## src/rtl/fetch_unit_if.sv

```systemverilog
// Fetch unit bus bundle: program counter hookup, instruction memory read
// port, decode-side instruction handoff and the misaligned-fetch flag.
// The master side is the fetch unit; the slave side is everything around it.
interface fetch_unit_if;
  // Program counter hookup and redirect.
  logic [31:0] pc_addr;
  logic [31:0] pc_next;
  logic        redirect;
  logic [31:0] redirect_addr;

  // Instruction memory read port.
  logic        imem_req;
  logic [31:0] imem_addr;
  logic        imem_rvalid;
  logic [31:0] imem_rdata;

  // Decode handoff.
  logic        instr_valid;
  logic [31:0] instr;
  logic [31:0] instr_pc;
  logic        instr_ready;

  // Status.
  logic        fetch_err;

  modport master (
    input  pc_addr, redirect, redirect_addr, imem_rvalid, imem_rdata, instr_ready,
    output pc_next, imem_req, imem_addr, instr_valid, instr, instr_pc, fetch_err
  );

  modport slave (
    output pc_addr, redirect, redirect_addr, imem_rvalid, imem_rdata, instr_ready,
    input  pc_next, imem_req, imem_addr, instr_valid, instr, instr_pc, fetch_err
  );
endinterface

```

## src/rtl/fetch_unit.sv

```systemverilog
// Instruction fetch unit. Issues one instruction memory read at a time from
// the current program counter, buffers returned words with their fetch
// address in a small FIFO for decode, and handles redirects by flushing the
// buffer and discarding any response still in flight.
module fetch_unit #(
  parameter int unsigned FIFO_DEPTH = 2
) (
  input  logic         clk,
  input  logic         rst_n,
  fetch_unit_if.master fu
);

  localparam int unsigned PTR_W = $clog2(FIFO_DEPTH);
  localparam int unsigned CNT_W = PTR_W + 1;

  // WAIT: one read outstanding whose data will be kept.
  // DROP: one read outstanding whose data must be thrown away.
  typedef enum logic [1:0] {
    IDLE = 2'd0,
    WAIT = 2'd1,
    DROP = 2'd2
  } state_e;

  typedef struct packed {
    logic [31:0] pc;
    logic [31:0] word;
  } entry_t;

  state_e              state_q;
  logic [31:0]         req_pc_q;
  logic                fetch_err_q;

  entry_t              buf_q [FIFO_DEPTH];
  logic [PTR_W-1:0]    rd_ptr_q, rd_ptr_d;
  logic [PTR_W-1:0]    wr_ptr_q, wr_ptr_d;
  logic [CNT_W-1:0]    count_q,  count_d;

  logic                has_room;
  logic                aligned;
  logic                issue;
  logic                misaligned;
  logic                push;
  logic                pop;

  assign has_room = (count_q < CNT_W'(FIFO_DEPTH));
  assign aligned  = (fu.pc_addr[1:0] == 2'b00);

  // NOTE: rst_n gates the request combinationally so imem_req drops the
  // instant reset asserts, while still allowing the first request on the very
  // first clock after reset is released.
  assign issue      = rst_n && (state_q == IDLE) && !fu.redirect && has_room && aligned;
  assign misaligned = (state_q == IDLE) && !fu.redirect && !aligned;

  // Responses only enter the buffer when the request is still wanted; a
  // redirect in the same cycle kills both the push and any decode pop.
  assign push = (state_q == WAIT) && fu.imem_rvalid && !fu.redirect;
  assign pop  = (count_q != '0) && fu.instr_ready && !fu.redirect;

  // Program counter steering and memory request outputs.
  always_comb begin
    if (fu.redirect) begin
      fu.pc_next = fu.redirect_addr;
    end else if (issue) begin
      fu.pc_next = fu.pc_addr + 32'd4;
    end else begin
      fu.pc_next = fu.pc_addr;
    end
  end

  assign fu.imem_req  = issue;
  assign fu.imem_addr = fu.pc_addr;

  // Request/response sequencing and the sticky misaligned flag.
  // NOTE: every register here is updated with <=, so all of them see the
  // pre-edge values of each other regardless of statement order.
  always_ff @(posedge clk or negedge rst_n) begin
    if (!rst_n) begin
      state_q     <= IDLE;
      req_pc_q    <= '0;
      fetch_err_q <= 1'b0;
    end else begin
      if (fu.redirect) begin
        fetch_err_q <= 1'b0;
      end else if (misaligned) begin
        fetch_err_q <= 1'b1;
      end

      case (state_q)
        IDLE: begin
          // Any stray imem_rvalid here belongs to nobody and is ignored.
          if (issue) begin
            state_q  <= WAIT;
            req_pc_q <= fu.pc_addr;
          end
        end
        WAIT: begin
          // Response with a redirect is simply not pushed; either way the
          // read has completed.
          if (fu.imem_rvalid) begin
            state_q <= IDLE;
          end else if (fu.redirect) begin
            state_q <= DROP;
          end
        end
        DROP: begin
          // Further redirects keep us here until the stale data shows up.
          if (fu.imem_rvalid) begin
            state_q <= IDLE;
          end
        end
        default: state_q <= IDLE;
      endcase
    end
  end

  // Buffer pointer and occupancy next-state; redirect flushes everything.
  // NOTE: each _d gets its hold value first so no path leaves it unassigned,
  // which is what keeps this block from inferring latches.
  always_comb begin
    rd_ptr_d = rd_ptr_q;
    wr_ptr_d = wr_ptr_q;
    count_d  = count_q;
    if (fu.redirect) begin
      rd_ptr_d = '0;
      wr_ptr_d = '0;
      count_d  = '0;
    end else begin
      if (push) begin
        wr_ptr_d = wr_ptr_q + PTR_W'(1);
      end
      if (pop) begin
        rd_ptr_d = rd_ptr_q + PTR_W'(1);
      end
      case ({push, pop})
        2'b10:   count_d = count_q + CNT_W'(1);
        2'b01:   count_d = count_q - CNT_W'(1);
        default: count_d = count_q;
      endcase
    end
  end

  // Buffer pointer and occupancy registers.
  always_ff @(posedge clk or negedge rst_n) begin
    if (!rst_n) begin
      rd_ptr_q <= '0;
      wr_ptr_q <= '0;
      count_q  <= '0;
    end else begin
      rd_ptr_q <= rd_ptr_d;
      wr_ptr_q <= wr_ptr_d;
      count_q  <= count_d;
    end
  end

  // Buffer storage; entries are written only on an accepted response.
  // NOTE: the storage is reset because instr/instr_pc are read straight from
  // the head entry and must be zero during reset; at this depth it is cheap.
  always_ff @(posedge clk or negedge rst_n) begin
    if (!rst_n) begin
      for (int i = 0; i < int'(FIFO_DEPTH); i++) begin
        buf_q[i] <= '0;
      end
    end else if (push) begin
      buf_q[wr_ptr_q] <= '{pc: req_pc_q, word: fu.imem_rdata};
    end
  end

  assign fu.instr_valid = (count_q != '0);
  assign fu.instr       = buf_q[rd_ptr_q].word;
  assign fu.instr_pc    = buf_q[rd_ptr_q].pc;
  assign fu.fetch_err   = fetch_err_q;

endmodule

```

## src/flat_wrapper.sv

```systemverilog
// flat-port wrapper written by rule: the top's interface ports become plain ports
module fetch_unit_flat 
#(
  parameter int unsigned FIFO_DEPTH = 2
)
  (clk, rst_n, fu_pc_addr, fu_redirect, fu_redirect_addr, fu_imem_rvalid, fu_imem_rdata, fu_instr_ready, fu_pc_next, fu_imem_req, fu_imem_addr, fu_instr_valid, fu_instr, fu_instr_pc, fu_fetch_err);
  fetch_unit_if fu_i ();
  input  logic clk;
  input  logic rst_n;
  input wire logic [$bits(fu_i.pc_addr)-1:0] fu_pc_addr;
  input wire logic [$bits(fu_i.redirect)-1:0] fu_redirect;
  input wire logic [$bits(fu_i.redirect_addr)-1:0] fu_redirect_addr;
  input wire logic [$bits(fu_i.imem_rvalid)-1:0] fu_imem_rvalid;
  input wire logic [$bits(fu_i.imem_rdata)-1:0] fu_imem_rdata;
  input wire logic [$bits(fu_i.instr_ready)-1:0] fu_instr_ready;
  output wire logic [$bits(fu_i.pc_next)-1:0] fu_pc_next;
  output wire logic [$bits(fu_i.imem_req)-1:0] fu_imem_req;
  output wire logic [$bits(fu_i.imem_addr)-1:0] fu_imem_addr;
  output wire logic [$bits(fu_i.instr_valid)-1:0] fu_instr_valid;
  output wire logic [$bits(fu_i.instr)-1:0] fu_instr;
  output wire logic [$bits(fu_i.instr_pc)-1:0] fu_instr_pc;
  output wire logic [$bits(fu_i.fetch_err)-1:0] fu_fetch_err;
  assign fu_i.pc_addr = fu_pc_addr;
  assign fu_i.redirect = fu_redirect;
  assign fu_i.redirect_addr = fu_redirect_addr;
  assign fu_i.imem_rvalid = fu_imem_rvalid;
  assign fu_i.imem_rdata = fu_imem_rdata;
  assign fu_i.instr_ready = fu_instr_ready;
  assign fu_pc_next = fu_i.pc_next;
  assign fu_imem_req = fu_i.imem_req;
  assign fu_imem_addr = fu_i.imem_addr;
  assign fu_instr_valid = fu_i.instr_valid;
  assign fu_instr = fu_i.instr;
  assign fu_instr_pc = fu_i.instr_pc;
  assign fu_fetch_err = fu_i.fetch_err;
  fetch_unit #(.FIFO_DEPTH(FIFO_DEPTH)) u_core (.clk(clk), .rst_n(rst_n), .fu(fu_i));
endmodule
```

## config.mk

```make
export PLATFORM = ihp-sg13g2
export DESIGN_NAME = fetch_unit_flat
export DESIGN_NICKNAME = d
export VERILOG_FILES = /design/src/rtl/fetch_unit_if.sv /design/src/rtl/fetch_unit.sv /design/src/flat_wrapper.sv
export SDC_FILE = /design/constraint.sdc
export NUM_CORES = 1
export LEC_CHECK = 0
export BUFFER_PORTS_ARGS = -buffer_cell sg13g2_buf_2
export CAP_MARGIN = 20
export CORE_MARGIN = 20
export CORE_UTILIZATION = 25
export DETAILED_ROUTE_END_ITERATION = 16
export SETUP_SLACK_MARGIN = 0.05
export SLEW_MARGIN = 20
export SYNTH_ARGS = -nofsm -noshare
export SYNTH_HDL_FRONTEND = slang
export SYNTH_SLANG_ARGS = --single-unit
```

## constraint.sdc

```tcl
create_clock -name clk -period 3.5 [get_ports clk]
set_input_delay 0.525 -clock clk [delete_from_list [all_inputs] [get_ports clk]]
set_output_delay 0.525 -clock clk [all_outputs]
set_load 0.005 [all_outputs]
```

**After elaboration in Yosys (flattened, before gate mapping)**

Index checks and enable logic that the tools add are counted.

- Register bits: 167
- Bits in latches: 0
- Memory bits (writable): 0
- Memory bits (read-only): 0
- Input port bits: 101
- Output and inout port bits: 131
- Logic and storage cells: 71
- Memories: 0

- Add/subtract/negate cells: 5
- Multiply operators: 0
- Div/mod/pow operators: 0
- Order comparisons: 4
- Equal/unequal tests: 7
- Shifts and indexed selects: 0
- Muxes and demuxes: 21
- Bitwise operators: 2
- Reductions and logical operators: 22

Operators with widths:

| operator | count |
|---|---|
| two-way mux 64 bit | 4 |
| bitwise mux 128 bit | 1 |
| demux 64 bit (select 1 bit) | 1 |
| two-way mux 32 bit | 2 |
| adder 32 x 3 -> 32 bit (second input constant) | 1 |
| logical AND 1 bit | 11 |
| two-way mux 2 bit | 5 |
| nonzero test 2 bit | 4 |
| two-way mux 1 bit | 6 |
| one-hot mux 2 bit (3 select lines) | 1 |
| == test 2 x 1 -> 1 bit (second input constant) | 2 |
| == test 2 bit (second input constant) | 2 |
| >= comparator 2 bit (second input constant) | 2 |
| logical NOT 2 bit | 2 |
| inequality test 2 bit (second input constant) | 2 |
| NOT 1 -> 2 bit | 2 |
| one-hot mux 2 bit (2 select lines) | 1 |
| inequality test 3 bit (second input constant) | 1 |
| AND reduction 3 bit | 1 |
| nonzero test 3 bit | 1 |
| adder 1 bit (second input constant) | 2 |
| adder 2 x 1 -> 2 bit (second input constant) | 1 |
| logical NOT 1 bit | 2 |
| less-than comparator 2 x 1 -> 1 bit (second input constant) | 1 |
| other kinds (3) | 3 |

**Logic depth before layout (Yosys ltp)**

Gate-level depths: netlist (run 1).

- Word-level depth: 7
- Mapped depth: 8
- Gate-level depth less buffers: 6

**Least setup slack after synthesis (run 1)**

OpenSTA, ideal clock, no wires.

- Path kind: input to output
- Start: in fu_pc_addr[6]
- End: out fu_pc_next[24]
- Arrival: 1.361 ns
- Data required time: 2.975 ns
- Setup slack: 1.614 ns
- Stages: 8
- Buffers on the path: 3
- Cell sequence: buf_8 -> and3_1 -> buf_8 -> and3_1 -> buf_8 -> nand4_1 -> xor2_1 -> o21ai_1

- Longest elaborated chain between the ends: 3

Ends and longest elaborated chain:

| what | RTL line | source |
|---|---|---|
| start, declared | flat_wrapper.sv:10 | `input wire logic [$bits(fu_i.pc_addr)-1:0] fu_pc_addr;` |
| adder 32 x 3 -> 32 bit | fetch_unit.sv:64 | `fu.pc_next = fu.pc_addr + 32'd4;` |
| two-way mux 32 bit | fetch_unit.sv:63 | `end else if (issue) begin` |
| two-way mux 32 bit | fetch_unit.sv:61 | `if (fu.redirect) begin` |
| end, declared | flat_wrapper.sv:16 | `output wire logic [$bits(fu_i.pc_next)-1:0] fu_pc_next;` |

Every way passes these cells.

**Worst setup path after layout (run 1)**

- Start: in fu_pc_addr[6]
- End: out fu_pc_next[21]

The elaborated chain is that of the path after synthesis.

==> flow_metrics.tcl, run 1 <==
set metrics [dict create \
    synth_seq_area_share_pct 54.40 \
    required_ns 2.97 \
    layout.nets 1030 \
    dpl_worst_slack_ns 1.045 \
    clk_pin_slew_ns 0.03 \
    violations "fanout limit" \
    floorplan.tapcells 0 \
    post-place-cells 878 \
    p_per_area_nw_per_um2 312.7 \
    clockBufferDepth 3 \
    drt-wirelength-per-cell_um 37.35 \
    cap_violations 0 \
    avgSynthCellArea_um2 23.24 \
    diodes 0 \
    vias_per_cell 5.976 \
    io_buffers 231 \
    synth_compound_area_share_pct 2.111 \
    layout-drive-gt1-share_pct 30.94 \
    finalWorstSetupSlack_ns 1.050 \
    finalHoldViolCount 0 \
    drv_slew 0 \
    htree_levels 5 \
    netlist-cell-type-count 32 \
    wl_metal3_mm 17.23 \
    cp_max_fo 8 \
    finalWirelength_mm 34.89 \
    die_x_um 285.3 \
    grt_pass1_wl_mm 50.80 \
    crit_path_start_kind "primary input" \
    finalPower_mw 5.727 \
    final.setup_skew_ns 0.01949 \
    hpwl_mm 27.64 \
    tritoncts "done" \
    cts_resized 0 \
    final_cells 934 \
    synth_top_area_cell "dfrbpq_1" \
    wl_metal4_um 76 \
    gp_congestion 0.5838 \
    wl_metal2_mm 17.58 \
    ys_seq_elements 167 \
    final_antenna_net_count 0 \
    ys.flop_type "dfrbpq_1" \
    slew_headroom_pct 69.62 \
    path_class "in -> out" \
    synth_xor_area_share_pct 3.185 \
    grt_max_degree 17 \
    clk_latency_ns 0.38 \
    synth_comb_area_leader "multiplexers" \
    syn-num-nets 748 \
    drv_fanout 1 \
    final_common_cell "buf_2" \
    cts_made_buffers 49 \
    worst_pin_slew_ns 0.7618 \
    fin_tns_setup_ns 0 \
    die-area_um2 81370 \
    fmax_ghz 0.4081 \
    end_kind "primary output" \
    grt_usage_pct 5.649 \
    cts-root-buf "buf_8" \
    core-area_um2 59220 \
    via_count 5582 \
    synth_cells 647 \
    postCtsSetupRepairBufs 0 \
    area_growth_pct 21.79 \
    grt_overflow 0 \
    io_pins 232 \
    synth_top_area_share_pct 54.40 \
    syn_area_um2 15040 \
    rsz0062_at_grt "no" \
    ctsHoldBuffers 0 \
    drt_iter0_drc 158 \
    hold_class "reg -> reg" \
    synth_area_leaders "dfrbpq_1 (54%), mux2_1 (27%), buf_8 (2.8%)" \
    period_share_pct 70.01 \
    synthMuxAreaShare_pct 27.40 \
    status "finished with violations" \
    critical_path_arrival_ns 1.93 \
    post-route-min-period_ns 2.450 \
    drt_drc_violations_left 0 \
    cts.sinks 167 \
    setup_viol 0 \
    die_y_um 285.3 \
    start_util_pct 25.39 \
    yosysWarningCount 1 \
    drtPass1Iterations 4 \
    grt_pass1_vias 6456 \
    mostFrequentLayoutCells "buf_2 (233), mux2_1 (226), dfrbpq_1 (167)" \
    synthSimpleGateAreaFrac_pct 6.648 \
    antenna_found_initial 0 \
    num_rows 64 \
    peakVddDrop_v 0.006269 \
    p_leak_nw 2676 \
]
## report_power, final
part           switching [mW]  internal (mW)
clock network           0.653           1.36
logic                   0.253          0.384
registers               0.105           2.97
total                    1.01           4.71
## stage by stage
stage          area (µm²)  util, %  hold slack, ns
3_5_place_dp        16770    28.32          0.2813
3_3_place_gp        16770    28.32          0.2819
6_report            18310    30.93          0.2875
2_1_floorplan       15040        -          0.2651
5_1_grt             18310    30.93          0.2766
4_1_cts             18310    30.93          0.2883
## critical path, cell delays in order
cell,delay (ns)
buf_2,0.11
and3_1,0.27
and3_1,0.28
buf_1,0.20
nand4_1,0.19
xor2_1,0.15
o21ai_1,0.11
buf_2,0.10
## Yosys cell counts (5+ instances only)
cell type  count
mux2_1       226
dfrbpq_1     167
buf_1         48
nand2_1       31
o21ai_1       28
xor2_1        21
buf_8         18
nand4_1       17
xnor2_1       12
and2_1        11
nand3_1       11
nor2_1         9
and3_1         6
buf_2          6
nor4_1         5
## cell type report
type	instances	area, µm²
Clock buffer	49	1504
Clock inverter	7	38.10
Fill cell	3840	40910
Inverter	4	23.59
Multi-Input combinational cell	400	5917
Sequential cell	167	8181
Timing Repair Buffer	307	2651
## state kept, by name, summed over array words and instances (netlist names)
name	flops
u_core.wr_ptr_q	1
u_core.count_q	2
u_core.buf_q	128
u_core.fu.fetch_err	1
u_core.rd_ptr_q	1
u_core.req_pc_q	32
u_core.state_q	2
## final timing paths
kind	startpoint	to	slack, ns	depth (start not counted)
max	fu_pc_addr[6]	fu_pc_next[21]	1.05	8
min	u_core.req_pc_q[0]	u_core.req_pc_q[0]	0.29	1
max reg2reg	u_core.state_q[0]	u_core.buf_q[54]	1.47	6
min reg2reg	u_core.req_pc_q[0]	u_core.req_pc_q[0]	0.29	1
max in group asynchronous	rst_n	u_core.buf_q[106]	1.92	6
min in group asynchronous	rst_n	u_core.buf_q[22]	0.56	2
## logic make-up (layout without fill, tap and decap cells)
logic type / count (synthesis) / after routing
muxes: 227 / 227
DFF: 167 / 167
xor gates and xnor gates: 33 / 33
AOI/OAI and AO/OA: 34 / 34
buffers and inverters: 80 / 367
and+or+nand+nor: 106 / 106
## per-layer routing
layer	part of all wire [%]	vias to the layer above	track usage [%]
Metal1	-	2954	-
Metal2	50	2610	12.85
Metal3	49	16	9.999
Metal4	0.22	2	0
Metal5	0.017	-	0
Power figures use the tool's default switching activity.
==> inputs of run 2 (changes only) <==
==> constraint.sdc (replaced) <==
create_clock -name clk -period 2.34 [get_ports clk]
set_input_delay 0.351 -clock clk [delete_from_list [all_inputs] [get_ports clk]]
set_output_delay 0.351 -clock clk [all_outputs]
set_load 0.005 [all_outputs]
==> run 2 against run 1 <==
Critical path type is now reg -> out. Count of clock-buffer cells in the layout unchanged. Global-route usage hardly changed. Clock skew decreased by 0.013 ns. Core utilization up 0.19 points. The run still ends with fanout limit unresolved. Highest routed layer is now Metal4. Largest cell class unchanged.
==> flow_metrics.tcl, run 2 (synthesis results as in run 1) <==
set metrics [dict create \
    cts-root-buf "buf_8" \
    largest_register_ffs 128 \
    core-area_um2 59220 \
    clockBufferDepth 3 \
    io_buffers 231 \
    multi_input_area_um2 5940 \
    cp_max_fo 8 \
    post-route-min-period_ns 2.136 \
    die_y_um 285.3 \
    gp_congestion 0.5864 \
    area_growth_pct 22.54 \
    floorplan.tapcells 0 \
    p_per_area_nw_per_um2 464.6 \
    hold_class "in -> reg" \
    drt-wirelength-per-cell_um 37.42 \
    critical_path_arrival_ns 1.79 \
    io_pins 232 \
    drtPass1Iterations 4 \
    antenna_found_initial 0 \
    clk_latency_ns 0.37 \
    vias_per_cell 6.027 \
    layout-drive-gt1-share_pct 32.03 \
    finalWirelength_mm 35.29 \
    rsz0062_at_grt "yes" \
    clk_pin_slew_ns 0.03 \
    drv_slew 0 \
    die_x_um 285.3 \
    fmax_ghz 0.4681 \
    finalHoldViolCount 0 \
    layout.nets 1039 \
    status "finished with violations" \
    worst_pin_slew_ns 0.3518 \
    period_share_pct 91.29 \
    fin_tns_setup_ns 0 \
    drt_drc_violations_left 0 \
    cts_made_buffers 49 \
    hpwl_mm 27.75 \
    grt_pass1_vias 6472 \
    reg_top3 "u_core.buf_q: 128 flops, u_core.req_pc_q: 32 flops" \
    final.setup_skew_ns 0.006236 \
    n_fill_cell 3816 \
    mostFrequentLayoutCells "buf_2 (242), mux2_1 (226), dfrbpq_1 (167)" \
    required_ns 1.99 \
    p_leak_nw 2676 \
    finalWorstSetupSlack_ns 0.2038 \
    htree_levels 5 \
    ctsHoldBuffers 0 \
    register_area_um2 8181 \
    via_count 5683 \
    cap_violations 0 \
    start_util_pct 25.39 \
    regMostFlops "u_core.buf_q" \
    diodes 0 \
    setup_viol 0 \
    drv_fanout 1 \
    cts.sinks 167 \
    num_rows 64 \
    grt_overflow 0 \
    grt_usage_pct 5.650 \
    crit_path_start_kind "flip-flop" \
    path_class "reg -> out" \
    final_antenna_net_count 0 \
    violations "fanout limit" \
    final_common_cell "buf_2" \
    dpl_worst_slack_ns 0.1671 \
    drt_iter0_drc 160 \
    grt_pass1_wl_mm 50.92 \
    grt_max_degree 17 \
    tritoncts "done" \
    peakVddDrop_v 0.005490 \
    die-area_um2 81370 \
    end_kind "primary output" \
    slew_headroom_pct 85.97 \
]
==> run 2: cell type report <==
| class | instances | share of cell area [%] |
|---|---|---|
| repair buffers | 316 | 14.87 |
| multi-input cells | 400 | 32.24 |
| clock buffers | 49 | 8.163 |
| inverters | 4 | 0.1280 |
| clock inverters | 7 | 0.2068 |
| flip-flops and latches | 167 | 44.40 |
==> run 2: per-layer routing <==
| metal | up-vias | wire length [µm] | GRT usage, % |
|---|---|---|---|
| Metal5 | - | 0 | 0 |
| Metal4 | 0 | 154 | 0 |
| Metal3 | 33 | 17300 | 9.911 |
| Metal2 | 2673 | 17840 | 12.97 |
| Metal1 | 2977 | - | - |
==> run 2: what timing repair did <==
action / 4_1_cts / 5_1_grt
endpoints found under the setup margin: 10 / 18
pin swaps: 1 / 1
gates resized for setup: 1 / 4
setup buffers: 1 / 1
==> run 2: report_power, final <==
part | switching (mW) | internal (mW)
clock | 0.968 | 2.04
combinational | 0.379 | 0.575
sequential | 0.159 | 4.44
total | 1.51 | 7.05
==> run 2: worst paths after layout <==
path	startpoint	slack (ns)	end	depth (start not counted)
min reg2reg	u_core.req_pc_q[0]	0.29	u_core.req_pc_q[0]	1
max reg2reg	u_core.state_q[0]	0.68	u_core.buf_q[13]	7
max	u_core.state_q[1]	0.20	fu_pc_next[21]	8
min in group asynchronous	rst_n	0.46	u_core.req_pc_q[4]	2
min	fu_imem_rvalid	0.14	u_core.state_q[1]	2
max in group asynchronous	rst_n	1.08	u_core.req_pc_q[21]	5
==> run 2: through the flow <==
step	utilization, %	power [mW]	instances	hold slack, ns	instance area (µm²)
6_report	31.12	8.562	943	0.1405	18430
2_1_floorplan	-	5.069	647	0.2651	15040
3_3_place_gp	28.43	5.589	885	0.2760	16830
4_1_cts	31.06	8.647	942	0.1174	18390
5_1_grt	31.12	8.887	943	0.1089	18430
3_5_place_dp	28.43	5.605	885	0.2805	16830
==> run 2: critical path: stages, from the launching register on <==
cell      delay, ns
dfrbpq_1       0.23
nor4_2         0.15
buf_2          0.13
and4_2         0.27
buf_2          0.16
nand4_1        0.14
xor2_1         0.14
o21ai_1        0.10
buf_2          0.10
==> inputs of run 3 (changes only) <==
--- a/config.mk
+++ b/config.mk
@@ -8,9 +8,10 @@
 export BUFFER_PORTS_ARGS = -buffer_cell sg13g2_buf_2
 export CAP_MARGIN = 20
 export CORE_MARGIN = 20
-export CORE_UTILIZATION = 25
+export CORE_UTILIZATION = 30
 export DETAILED_ROUTE_END_ITERATION = 16
 export SETUP_SLACK_MARGIN = 0.05
+export SKIP_CTS_REPAIR_TIMING = 1
 export SLEW_MARGIN = 20
 export SYNTH_ARGS = -nofsm -noshare
 export SYNTH_HDL_FRONTEND = slang
==> run 3 against run 2 <==
The run still ends with fanout limit unresolved. Sequential power is essentially flat. Wire length fell by 5.9%. Non-clock buffer count increased by 5. First-iteration DRC count decreased by 8.1%. Clock skew rose by 0.0031 ns. Critical path type unchanged. Critical endpoint is now fu_pc_next[30]. Largest cell class unchanged.
==> flow_metrics.tcl, run 3 (synthesis results as in run 1) <==
set metrics [dict create \
    status "finished with violations" \
    violations "fanout limit" \
    critical_path.most_common_cell "buf_2" \
    area_growth_pct 22.56 \
    setup_viol 0 \
    final_common_cell "buf_2" \
    cts_made_buffers 49 \
    n_fill_cell 3001 \
    fmax_ghz 0.4745 \
    hpwl_mm 26.41 \
    holdPathStages 2 \
    period_share_pct 90.07 \
    multi_input_area_um2 5919 \
    final_antenna_net_count 0 \
    drt_drc_violations_left 0 \
    grt_overflow 0 \
    drv_fanout 1 \
    critical_path_arrival_ns 1.76 \
    finalHoldViolCount 0 \
    via_count 5686 \
    crit_path_max_incr_delay_ns 0.25 \
    peakVddDrop_v 0.006361 \
    crit_family "simple AND/OR/NAND/NOR gates" \
    hold_end "u_core.state_q[1]" \
    crit_buf_inv 3 \
    slew_headroom_pct 81.84 \
    clockBufferDepth 3 \
    finalWirelength_mm 33.21 \
    wl_metal4_um 181 \
    diodes 0 \
    tritoncts "done" \
    grt_pass1_vias 6565 \
    path_class "reg -> out" \
    floorplan.tapcells 0 \
    regMostFlops "u_core.buf_q" \
    reg2reg_to "u_core.buf_q[94]" \
    final_cells 948 \
    pwr-share-clk_pct 34.9 \
    hp-start "fu_imem_rvalid" \
    htree_levels 5 \
    worst_pin_slew_ns 0.4553 \
    drtPass1Iterations 4 \
    required_ns 1.99 \
    start_util_pct 30.66 \
    wl_metal2_mm 16.77 \
    io_pins 232 \
    fin_tns_setup_ns 0 \
    drt-wirelength-per-cell_um 35.03 \
    die_x_um 263.9 \
    p_per_area_nw_per_um2 462.7 \
    register_area_um2 8181 \
    antenna_found_initial 0 \
    core-area_um2 49040 \
    mostFrequentLayoutCells "buf_2 (240), mux2_1 (226), dfrbpq_1 (167)" \
    worstPathCellList "nor4_2, buf_2, nand4_1, buf_1, nor4_1, xor2_1, mux2_1, buf_2" \
    end_kind "primary output" \
    r2r-start "u_core.state_q[0]" \
    clk_latency_ns 0.37 \
    grt_max_degree 17 \
    die_y_um 263.9 \
    switchingPower_mw 1.474 \
    grt_usage_pct 6.260 \
    crit_path_start_kind "flip-flop" \
    r2r_cells 6 \
    wl_metal3_mm 16.25 \
    combPwrFrac_pct 11.1 \
    io_buffers 231 \
    die-area_um2 69640 \
    p_leak_nw 2043 \
    vias_per_cell 5.998 \
    cts-root-buf "buf_8" \
    drt_iter0_drc 147 \
    layout.nets 1044 \
    reg_top3 "u_core.buf_q: 128 flops, u_core.req_pc_q: 32 flops" \
    internal-power_mw 7.052 \
    p_seq_share_pct 53.9 \
    rsz0062_at_grt "no" \
    cts.sinks 167 \
    grt_pass1_wl_mm 49.18 \
    layout-drive-gt1-share_pct 31.33 \
    num_rows 58 \
    cap_violations 0 \
    hold_class "in -> reg" \
    post-route-min-period_ns 2.108 \
    largest_register_ffs 128 \
    drv_slew 0 \
    final.setup_skew_ns 0.009327 \
    swShare_pct 17.29 \
    clk_pin_slew_ns 0.03 \
    gp_congestion 0.5935 \
    crit_slowest_cell "nor4_1" \
    r2r_slack_ns 0.67 \
    cp_max_fo 7 \
    post-place-cells 890 \
]
## run 3: metal layers
layer   track usage [%]  share of wire [%]
Metal5                0                  0
Metal4                0               0.55
Metal3            11.03                 49
Metal2            14.32                 51
## run 3: stage by stage
step / util, % / setup WS (ns) / power [mW] / instance area [µm²] / hold WS [ns]
finish: 37.58 / 0.2324 / 8.529 / 18430 / 0.1494
global route: 37.58 / 0.08413 / 8.826 / 18430 / 0.1227
CTS: 37.54 / 0.06221 / 8.599 / 18410 / 0.1325
detailed placement: 34.40 / 0.2148 / 5.597 / 16870 / 0.2818
global placement: 34.40 / 0.1912 / 5.585 / 16870 / 0.2812
floorplan: - / 0.8020 / 5.069 / 15040 / 0.2651
## run 3: final cells by class
cell class	instances	area share (%)
Clock inverter	7	0.2067
Sequential cell	167	44.39
Clock buffer	49	8.161
Inverter	4	0.1280
Timing Repair Buffer	321	15.00
Multi-Input combinational cell	400	32.11
## run 3: power groups by stage
| stage | Clock [mW] | Combinational (mW) | Sequential (mW) |
|---|---|---|---|
| floorplan | 0 | 0.491 | 4.58 |
| global placement | 0 | 0.961 | 4.62 |
| finish | 2.98 | 0.951 | 4.60 |
| CTS | 3.02 | 0.973 | 4.60 |
| detailed placement | 0 | 0.963 | 4.63 |
| global route | 3.15 | 1.04 | 4.64 |
## run 3: worst max path at each step
stage	start	endpoint	slack, ns	cells after the start
after floorplan	fu_pc_addr[6]	fu_pc_next[24]	0.80	8
after global placement	fu_pc_addr[1]	fu_pc_next[12]	0.19	8
after detailed placement	fu_pc_addr[1]	fu_pc_next[12]	0.21	8
after CTS	u_core.state_q[1]	fu_pc_next[12]	0.06	7
after global routing	u_core.state_q[1]	fu_pc_next[30]	0.08	8
final	u_core.state_q[1]	fu_pc_next[30]	0.23	8
## run 3: worst register-to-register path: cells and delay by family (launching register included)
| kind | cells | stage delay [ns] |
|---|---|---|
| simple gates | 3 | 0.68 |
| buf+inv | 2 | 0.46 |
| flops | 1 | 0.21 |
| mux | 1 | 0.21 |
